### src/rtl/imm_ext_pipe.sv
// Immediate extender with a two-slot skid buffer: the extension is computed on
// the input side so each slot stores the final result alongside its tag.
module imm_ext_pipe #(
    parameter int IN_W  = 16,
    parameter int OUT_W = 32,
    parameter int SHIFT = 2,
    parameter int TAG_W = 4
) (
    input  logic             clk,
    input  logic             rst_n,
    input  logic             in_valid,
    output logic             in_ready,
    input  logic [IN_W-1:0]  in_imm,
    input  logic [1:0]       in_mode,
    input  logic [TAG_W-1:0] in_tag,
    output logic             out_valid,
    input  logic             out_ready,
    output logic [OUT_W-1:0] out_data,
    output logic [TAG_W-1:0] out_tag,
    output logic [1:0]       occ
);

    localparam logic [1:0] MODE_ZERO   = 2'b00;
    localparam logic [1:0] MODE_SIGN   = 2'b01;
    localparam logic [1:0] MODE_UPPER  = 2'b10;
    localparam logic [1:0] MODE_BRANCH = 2'b11;

    logic             main_valid_reg;
    logic [OUT_W-1:0] main_data_reg;
    logic [TAG_W-1:0] main_tag_reg;
    logic             skid_valid_reg;
    logic [OUT_W-1:0] skid_data_reg;
    logic [TAG_W-1:0] skid_tag_reg;

    logic [OUT_W-1:0] zext;
    logic [OUT_W-1:0] sext;
    logic [OUT_W-1:0] ext_next;
    logic             in_fire;
    logic             out_fire;
    logic             main_free;

    always_comb begin
        zext     = OUT_W'(in_imm);
        sext     = OUT_W'($signed(in_imm));
        ext_next = zext;
        case (in_mode)
            MODE_ZERO:   ext_next = zext;
            MODE_SIGN:   ext_next = sext;
            MODE_UPPER:  ext_next = zext << (OUT_W - IN_W);
            MODE_BRANCH: ext_next = sext << SHIFT;
            default:     ext_next = zext;
        endcase
    end

    // in_ready depends only on the skid flag, so out_ready never reaches it.
    assign in_ready  = rst_n & ~skid_valid_reg;
    assign in_fire   = in_valid & in_ready;
    assign out_fire  = main_valid_reg & out_ready;
    assign main_free = ~main_valid_reg | out_fire;

    always_ff @(posedge clk) begin
        if (!rst_n) begin
            main_valid_reg <= 1'b0;
            main_data_reg  <= '0;
            main_tag_reg   <= '0;
            skid_valid_reg <= 1'b0;
            skid_data_reg  <= '0;
            skid_tag_reg   <= '0;
        end else begin
            if (main_free) begin
                // A full skid always refills MAIN first to preserve order.
                if (skid_valid_reg) begin
                    main_valid_reg <= 1'b1;
                    main_data_reg  <= skid_data_reg;
                    main_tag_reg   <= skid_tag_reg;
                end else if (in_fire) begin
                    main_valid_reg <= 1'b1;
                    main_data_reg  <= ext_next;
                    main_tag_reg   <= in_tag;
                end else begin
                    main_valid_reg <= 1'b0;
                end
            end

            if (in_fire && !main_free) begin
                skid_valid_reg <= 1'b1;
                skid_data_reg  <= ext_next;
                skid_tag_reg   <= in_tag;
            end else if (out_fire && skid_valid_reg) begin
                skid_valid_reg <= 1'b0;
            end
        end
    end

    assign out_valid = main_valid_reg;
    assign out_data  = main_data_reg;
    assign out_tag   = main_tag_reg;
    assign occ       = {1'b0, main_valid_reg} + {1'b0, skid_valid_reg};

endmodule

### config.mk
export PLATFORM = asap7
export DESIGN_NAME = imm_ext_pipe
export DESIGN_NICKNAME = d
export VERILOG_FILES = /design/src/rtl/imm_ext_pipe.sv
export SDC_FILE = /design/constraint.sdc
export NUM_CORES = 1
export LEC_CHECK = 0
export BUFFER_PORTS_ARGS = -buffer_cell BUFx4_ASAP7_75t_R
export CAP_MARGIN = 10
export CORE_UTILIZATION = 45
export CORNER = TC
export CTS_BUF_LIST = BUFx8_ASAP7_75t_R
export DETAILED_ROUTE_END_ITERATION = 16
export PLACE_DENSITY = 0.64
export SLEW_MARGIN = 40
export SYNTH_ARGS = -nofsm -noshare
export SYNTH_HDL_FRONTEND = slang
export SYNTH_SLANG_ARGS = --single-unit
export TNS_END_PERCENT = 100
### constraint.sdc
# times in ps, capacitances in fF
create_clock -name clk -period 560 [get_ports clk]
set_input_delay 84 -clock clk [delete_from_list [all_inputs] [get_ports clk]]
set_output_delay 84 -clock clk [all_outputs]
set_load 0.5 [all_outputs]
== Word-level counts from Yosys, hierarchy flattened ==
Cells that the tools add are included.

* Add/subtract/negate cells: 1
* Equal/unequal tests: 3
* Muxes and demuxes: 9
* Bitwise gates (word level): 6
* Reduce and logical (&&, ||, !) cells: 7

{| class="wikitable"
|+ Operator list
! kind !! number
|-
| 32-bit one-hot mux with 4 select lines || 1
|-
| 32-bit 2-to-1 mux || 2
|-
| 4-bit 2-to-1 mux || 2
|-
| 2-bit equality test (second input constant) || 2
|-
| 1-bit 2-to-1 mux || 4
|-
| 2-bit nonzero test || 2
|-
| 1-bit bitwise AND || 3
|-
| 1-bit by 1-bit adder with 2-bit output || 1
|-
| 2-bit by 1-bit equality test with 1-bit output (second input constant) || 1
|-
| 1-bit logical AND || 2
|-
| 2-bit logical NOT || 1
|-
| 1-bit NOT || 2
|-
| 2-bit AND reduction || 1
|-
| 1-bit logical NOT || 1
|-
| 1-bit bitwise OR || 1
|}

* Register bits: 74
* Output and inout port bits: 40

== Longest topological paths before layout ==
Gate-level depths: netlist (run 1).

* Depth in word-level cells: 5
* Depth in mapped cells: 6
* Mapped depth without buffers: 4

== Least setup slack after synthesis (run 1) ==
OpenSTA, ideal clock, no wires.

* Path kind: in2reg
* Start point: input in_valid
* End point: register skid_data_reg[28]
* Arrival time: 225.4 ps
* Data required time: 539.9 ps
* Setup slack: 314.5 ps
* Cell stages on the path: 6
* Buffers on the path: 2
* Path through: INVx1 > OR5x1 > BUFx6f > BUFx6f > NAND2x1 > OA211x2

* Word-level cells in the longest chain between the ends: 2

{| class="wikitable"
|+ RTL lines
! item !! RTL line !! RTL
|-
| start, declared || 11 || <nowiki>input logic in_valid,</nowiki>
|-
| 1-bit bitwise AND || 57 || <nowiki>assign in_fire = in_valid & in_ready;</nowiki>
|-
| 1-bit logical AND || 85 || <nowiki>if (in_fire && !main_free) begin</nowiki>
|-
| end signal, assigned || 87 || <nowiki>skid_data_reg <= ext_next;</nowiki>
|-
| end, declared || 32 || <nowiki>logic [OUT_W-1:0] skid_data_reg;</nowiki>
|}

No other way between the ends.
A chain may end at the register's enable or synchronous reset.

== Worst setup path after layout (run 1) ==
* Start point: input rst_n
* End point: register skid_data_reg[12]

* Word-level cells in the longest chain between the ends: 3

{| class="wikitable"
|+ RTL lines
! item !! RTL line !! RTL
|-
| start, declared || 10 || <nowiki>input logic rst_n,</nowiki>
|-
| 1-bit bitwise AND || 56 || <nowiki>assign in_ready = rst_n & ~skid_valid_reg;</nowiki>
|-
| 1-bit bitwise AND || 57 ||
|-
| 1-bit logical AND || 85 ||
|}

Parallel ways exist; a longest one is shown, timed or not.

==> impl.org, run 1 <==
** STA
- Peak clock frequency supported by timing :: 2910 MHz
- Finish-stage setup viols :: 0
- For the pin with the worst max-slew slack, the measured transition is 163 ps.
- The number of pins exceeding their max-slew limit in the final report came to 0.
- Dividing the final minimum period by the clock period gives 61.4%.
- Post-route minimum period :: 344 ps
- Worst path setup slack after routing :: 216 ps
- In this run the tightest slew margin relative to its limit is 49.0%.
- Final count of hold timing violations :: 0
- Setup repair after global routing left no endpoint under its margin.
- Final sum of negative setup slack :: 0 ps
- Worst setup skew after layout :: 2.41 ps

** CTS
- Clock tree buffer depth :: 2
- After clock tree synthesis, the flow added hold-fix buffers numbering 0.
- The H-tree was split into 3 levels.
- Once the clock tree was built, the setup fixing pass inserted 0 buffers.
- Buffers inserted during clock tree synthesis total 9.
- After clock tree synthesis, the clock-pin slew on the worst setup and hold paths is 15 ps.
- Library cell used as clock root buffer :: BUFx8_ASAP7_75t_R
- TritonCTS built the clock tree.
- Post-cts resize count :: 0
- Number of sinks driven by the clock tree :: 74
- Clock latency at the later pin of the worst-skew pair :: 53 ps

** Drt
- Wire segments on M4 add up to 98 um in the final route.
- Summed over all layers, the routed wires come to 1.03 mm.
- Detailed routing placed a total of 461 um of wire on M3.
- Count of routing violations after the opening detailed-route iteration :: 154
- Summing over every cut layer, the via total after detailed routing is 3756.
- Using the TritonRoute via totals, the vias-per-cell ratio works out to 7.18.
- DRC :: 0
- M2 layer wirelength in the final routing :: 438 um
- The detail route stage leaves a number of antenna-violating nets equal to 0.
- 1st-pass router iterations :: 4
- After detailed routing, the average wire length per cell comes to 1.97 um.

** Pwr
- For this design the ratio of total power to cell area is 5890 nW/um^2.
- The analysis attributes to cell leakage a power of 55.8 nW.
- Worst voltage drop across the vdd grid :: 2190 uV

** Yosys
- Number of instances in the synthesized netlist :: 393
- Yosys warnings :: 1
- Fraction of the yosys area taken by sequential cells :: 41.4%
- The netlist uses 25 different library cells.
- Mapped cell area :: 52.1 um^2
- Leading register cell type out of synthesis :: DFFHQNx1_ASAP7_75t_R
- Post-Syn Area per Cell :: 0.133 um^2
- Counting flops with an async set or reset pin after synthesis yields a share of 0%.
- Counting every net in the synthesized netlist gives 419.
- After synthesis the netlist holds a flip-flop and latch count of 74.

** Final layout
- The number of antenna diodes in the final layout is 0.
- Combined flip-flop and latch cell area :: 21.6 um^2
- Share of final-layout standard cells stronger than drive strength 1 :: 36.4%
- After the last flow step, the layout net total stands at 466.
- The multi-input combinational cells in the finished layout cover a total of 24.9 um^2.
- Area growth, synth to finish :: 16.1%
- Counting the fill cells in the layout gives 601.

** Worst setup path
- Critical path type :: in -> reg
- Max FO, Critical Path :: 50
- Category of the worst setup path launch point :: primary input
- At the worst endpoint, the arrival time is 385 ps.
- STA puts the critical path data required time at 601 ps.
- STA classifies the critical path endpoint as a flop.

** GRT
- Vias in the first global route :: 3386
- After global routing the overflow that remains totals 0.
- Maximum number of pins on one net before global-route repair :: 60
- Global-route wire length before repair :: 1.67 mm
- Global routing consumed, over all layers together, 7.93% of the routing resources.

** Place
- Placer congestion estimate :: 0.525
- At the placement stage, the worst setup path has a slack of 159 ps.
- # port buffers :: 65
- Summed over all nets, the half-perimeter wirelength after detailed placement is 694 um.

** Floorplan
- In this run the standard cell core region covers 113 um^2.
- Row generation in the floorplan step produced 39 rows.
- Effective utilization at floorplan :: 46.3%
- From left edge to right edge, the die measures 12.8 um.
- Floorplan die area :: 163 um^2
- 66 I/O pins were placed.
- From bottom edge to top edge, the die measures 12.8 um.

** Worst hold path
- The path class of the tightest hold or removal check is reg -> reg.

** Run status
- Run status :: finished clean

** Job
- Count of maximum capacitance violations :: 0
## report_power, final
part	switching, mW	internal, mW	leakage [nW]
combinational	0.0275	0.0348	36.7
sequential	0.00423	0.168	16.4
clock	0.0579	0.0636	2.75
total	0.0896	0.267	55.8
## Yosys cell counts, drive strengths merged, types with 2 or more instances
cell type / number / share of area, %
DFFHQN: 74 / 41
NAND2: 72 / 12
INV: 45 / 3.8
OA211: 45 / 10
BUF: 35 / 6.9
AO32: 28 / 6.3
AO21: 26 / 4.4
AO221: 14 / 3.9
AO22: 14 / 3.5
OR2: 14 / 2.4
NOR2: 10 / 1.8
AND2: 9 / 1.7
OA21: 2 / 0.39
## critical path: stages
cell	delay, ps
BUFx4_ASAP7_75t_R	45
INVx2_ASAP7_75t_R	21
OR5x1_ASAP7_75t_R	106
BUFx6f_ASAP7_75t_R	55
NAND2x1_ASAP7_75t_R	19
OA211x2_ASAP7_75t_R	28
## placed cells by master (no fill, tap or decap), drive strengths merged, types with 14 or more instances in the layout
| cell type | netlist | final |
|---|---|---|
| BUF | 35 | 81 |
| DFFHQN | 74 | 74 |
| NAND2 | 72 | 72 |
| INV | 45 | 51 |
| OA211 | 45 | 45 |
| AO32 | 28 | 28 |
| AO21 | 26 | 26 |
| AO22 | 14 | 14 |
| OR2 | 14 | 14 |
| AO221 | 14 | 14 |
## logic make-up (layout without fill, tap and decap cells)
| kind of cell | after synthesis | after routing | synth area share, % |
|---|---|---|---|
| compound gates | 130 | 130 | 29.0 |
| buf+inv | 80 | 132 | 10.7 |
| flops | 74 | 74 | 41.4 |
| xor+xnor | 1 | 1 | 0.308 |
| simple gates | 108 | 108 | 18.5 |
## layer usage
metal	up-vias	GRT usage, %	share of wire (%)
M1	1475	-	-
M2	1993	19.7	43
M3	246	14.0	45
M4	42	2.79	9.5
M5	0	2.76	2.9
M6	0	0	0
M7	-	0	0
## per-stage QoR
step	instances	power, mW	area (um^2)	utilization, %	hold slack, ps
after global placement	505	0.239	57.8	51.3	63.2
after floorplan	393	0.222	52.1	-	62.9
after CTS	521	0.357	59.9	53.2	63.9
after global routing	523	0.367	60.5	53.7	65.3
final	523	0.356	60.5	53.7	63.5
after detailed placement	505	0.239	57.8	51.3	63.8
## path summary, 6_finish.rpt
kind,from,end,slack [ps],cells past startpoint
max,rst_n,skid_data_reg[12],216,6
min,out_data[2],out_data[2],64,2
max reg2reg,skid_valid_reg,out_data[21],227,4
min reg2reg,out_data[2],out_data[2],64,2
## area by class of cell
type,count,share of cell area [%]
multi-input combinational,239,41.2
sequential,74,35.7
clock inverter,6,0.627
timing repair buffer,71,12.6
tap,78,3.76
inverter,45,3.30
clock buffer,10,2.89
(Power assumes the default switching activity.)
==> inputs of run 2 (changes only) <==
==> constraint.sdc (replaced) <==
# times in ps, capacitances in fF
create_clock -name clk -period 355 [get_ports clk]
set_input_delay 53.25 -clock clk [delete_from_list [all_inputs] [get_ports clk]]
set_output_delay 53.25 -clock clk [all_outputs]
set_load 0.5 [all_outputs]
==> run 2 against run 1 <==
Wire length rose by 0.78%. Sequential power rose by 57%. Die area stayed put. Global-route usage is 0.067 points lower. Critical path type is now reg -> out. Clock skew is 0.33 ps higher. Worst setup slack got worse by 130 ps.
==> impl.org, run 2 (synthesis results as in run 1) <==
** Pwr
- The analysis attributes to net switching a power of 0.143 mW.
- In this run, flip-flops and latches consume 48.2% of the power.
- Total power divided by cell area :: 9320 nW/um^2
- Switching Share :: 25.4%
- Internal cell power :: 0.422 mW
- Worst voltage drop across the vdd grid :: 4070 uV
- Of the total power, combinational logic draws 17.5%.
- The clock network burns 34.3% of the power.
- Summed over all cells, the static leakage comes to 55.9 nW.

** GRT
- Entering global routing, the biggest net connects 73 pins.
- Across every metal layer, demand over resource in global routing totals 7.87%.
- Vias in the first global route :: 3354
- The first global-routing pass estimated 1.66 mm of wire.
- Total global routing overflow :: 0

** Place
- Summing all placed instances gives a cell area of 57.9 um^2.
- Number of cells after detailed placement :: 506
- In this run the tool buffered the top-level ports with 65 buffer cells.
- Placer congestion estimate :: 0.533
- Total half-perimeter wirelength after legalization and detailed placement :: 669 um

** Floorplan
- Measured along the x axis, the die boundary spans 12.8 um.
- The floorplan step defined a die boundary enclosing 163 um^2.
- Count of pins on the block boundary :: 66
- The die is 12.8 um tall.
- Placeable core area :: 113 um^2
- FP Rows :: 39
- Effective utilization at floorplan :: 46.3%

** Worst setup path
- For the worst setup path, the data arrival time is 216 ps.
- Cells on worst reg2reg path :: 4
- R2r setup slk :: 90 ps
- Kind of end point of the critical path :: primary output
- Max FO, Critical Path :: 20
- Reg2reg start :: out_valid
- Required time of the critical path :: 302 ps
- Reg2reg end :: skid_tag_reg[2]
- By startpoint and endpoint, the worst setup path is classified as reg -> out.
- STA classifies the critical path startpoint as a flop.

** Drt
- Total wire length after detailed routing :: 1.04 mm
- For this run, design rule violations remaining after detail routing come to 0.
- After detailed routing, the M3 layer carries 460 um of wire.
- The pre-antenna-repair detailed-routing pass consisted of 4 iterations.
- Wire segments on M4 add up to 72 um in the final route.
- After detailed routing, the average wire length per cell comes to 1.98 um.
- Once detail routing completed, the nets flagged for antenna violations numbered 0.
- Dividing the detail-routed via count by the number of cells gives 7.02.
- Total via count in the routed design :: 3678
- M2 layer wirelength in the final routing :: 472 um
- The detailed router finished its first iteration with 127 violations.

** CTS
- The longest clock path from root to sink contains 2 buffers.
- TritonCTS built the clock tree.
- Number of sinks driven by the clock tree :: 74
- The number of clock buffers added by TritonCTS is 9.
- Number of hold-repair buffers added at the cts stage :: 0
- Clock-pin slew on the worst setup and hold paths :: 16 ps
- Once the clock tree was built, the resizer swapped 0 gates to a different size.
- In this run the number of H-tree levels came out at 3.
- Clock latency at the later pin of the worst-skew pair :: 53 ps
- The tree is rooted in a BUFx8_ASAP7_75t_R.
- Buffers inserted during post-CTS setup optimization :: 0

** Final layout
- Number of fill cells in the layout :: 595
- Commonest cells after routing, fill and taps aside :: 74 x DFFHQNx1_ASAP7_75t_R, 72 x NAND2x1_ASAP7_75t_R, 65 x BUFx4_ASAP7_75t_R, 45 x OA211x2_ASAP7_75t_R, 44 x INVx1_ASAP7_75t_R
- In the final layout, the multi-input gates occupy 24.9 um^2.
- Share of final-layout standard cells stronger than drive strength 1 :: 36.3%
- Post-route cell area :: 60.6 um^2
- Post-Layout Cell Count :: 524
- 0 antenna diodes ended up in the layout.
- The library cell used most frequently in the layout, excluding fill and tap cells, is DFFHQNx1_ASAP7_75t_R.
- Measured on the finished design, the core utilization comes to 53.8%.
- From synthesis to final layout, the design area changed by 16.4%.
- Final nets :: 467
- Summing all flip-flop and latch instances after layout gives 21.6 um^2.

** Worst hold path
- In this run the most critical hold path is launched from in_tag[3].
- Path class of the lowest-slack min-delay path :: in -> reg
- Hold path endpoint :: skid_tag_reg[3]
- Number of cells traversed by the worst hold path :: 2

** STA
- The worst path in the final design needs a cycle of 270 ps, including I/O delays and setup.
- Setup repair after global routing left no endpoint under its margin.
- Setup violations remaining at the end of the flow were counted as 0.
- Final sum of negative setup slack :: 0 ps
- Worst setup skew after layout :: 2.73 ps
- After layout, the worst path uses 76.0% of the clock period.
- At the pin with the least slew margin, the transition time is 135 ps.
- Number of max-slew violations in the final report :: 0
- Measured against its own limit, the worst slew margin works out to 57.7%.
- Final count of hold timing violations :: 0
- Hold timing on the final database bottoms out at a slack of 40.6 ps.
- Derived from the worst setup path, the maximum achievable clock frequency is 3710 MHz.

** Run status
- Run status :: finished clean

** Job
- Across the run, the number of max-cap violations was 0.
-- run 2: cell types whose count changed in the layout (fill, tap and decap cells not counted), sizes merged --
cell  before  now
BUF       81   82
-- run 2: worst max path at each step --
stage                   startpoint                end  depth (start not counted)
floorplan                out_valid        out_data[0]                          6
global placement             rst_n       out_data[23]                          4
detailed placement        in_valid  skid_data_reg[23]                          6
CTS                 skid_valid_reg             occ[0]                          3
global route        skid_valid_reg             occ[0]                          3
finish              skid_valid_reg             occ[0]                          3
-- run 2: per-layer routing --
layer  GRT usage, %  part of all wire [%]
M6                0                     0
M4             2.55                   6.9
M7                0                     0
M5             3.16                   3.1
M2             19.3                    46
M3             14.0                    44
-- run 2: critical path, cell delays in order, from the launching register on --
cell	delay, ps
DFFHQNx1_ASAP7_75t_R	57
BUFx3_ASAP7_75t_R	43
XOR2x2_ASAP7_75t_R	41
BUFx4_ASAP7_75t_R	22
-- run 2: power by group through the flow --
stage	Clock [mW]	Sequential, mW	Combinational [mW]
after CTS	0.195	0.272	0.0980
final	0.194	0.272	0.0990
after detailed placement	0	0.280	0.0978
after global routing	0.204	0.272	0.104
after global placement	0	0.280	0.0971
after floorplan	0	0.280	0.0701
-- run 2: layout make-up --
type / count / area share [%]
clock buffer: 10 / 2.89
tap: 78 / 3.75
sequential: 74 / 35.6
inverter: 45 / 3.29
multi-input combinational: 239 / 41.1
clock inverter: 6 / 0.649
timing repair buffer: 72 / 12.7
-- run 2: per-stage QoR --
step,setup slack (ps),power [mW]
2_1_floorplan,123,0.350
3_3_place_gp,87.7,0.377
3_5_place_dp,83.9,0.378
4_1_cts,82.3,0.566
5_1_grt,76.9,0.581
6_report,85.3,0.565
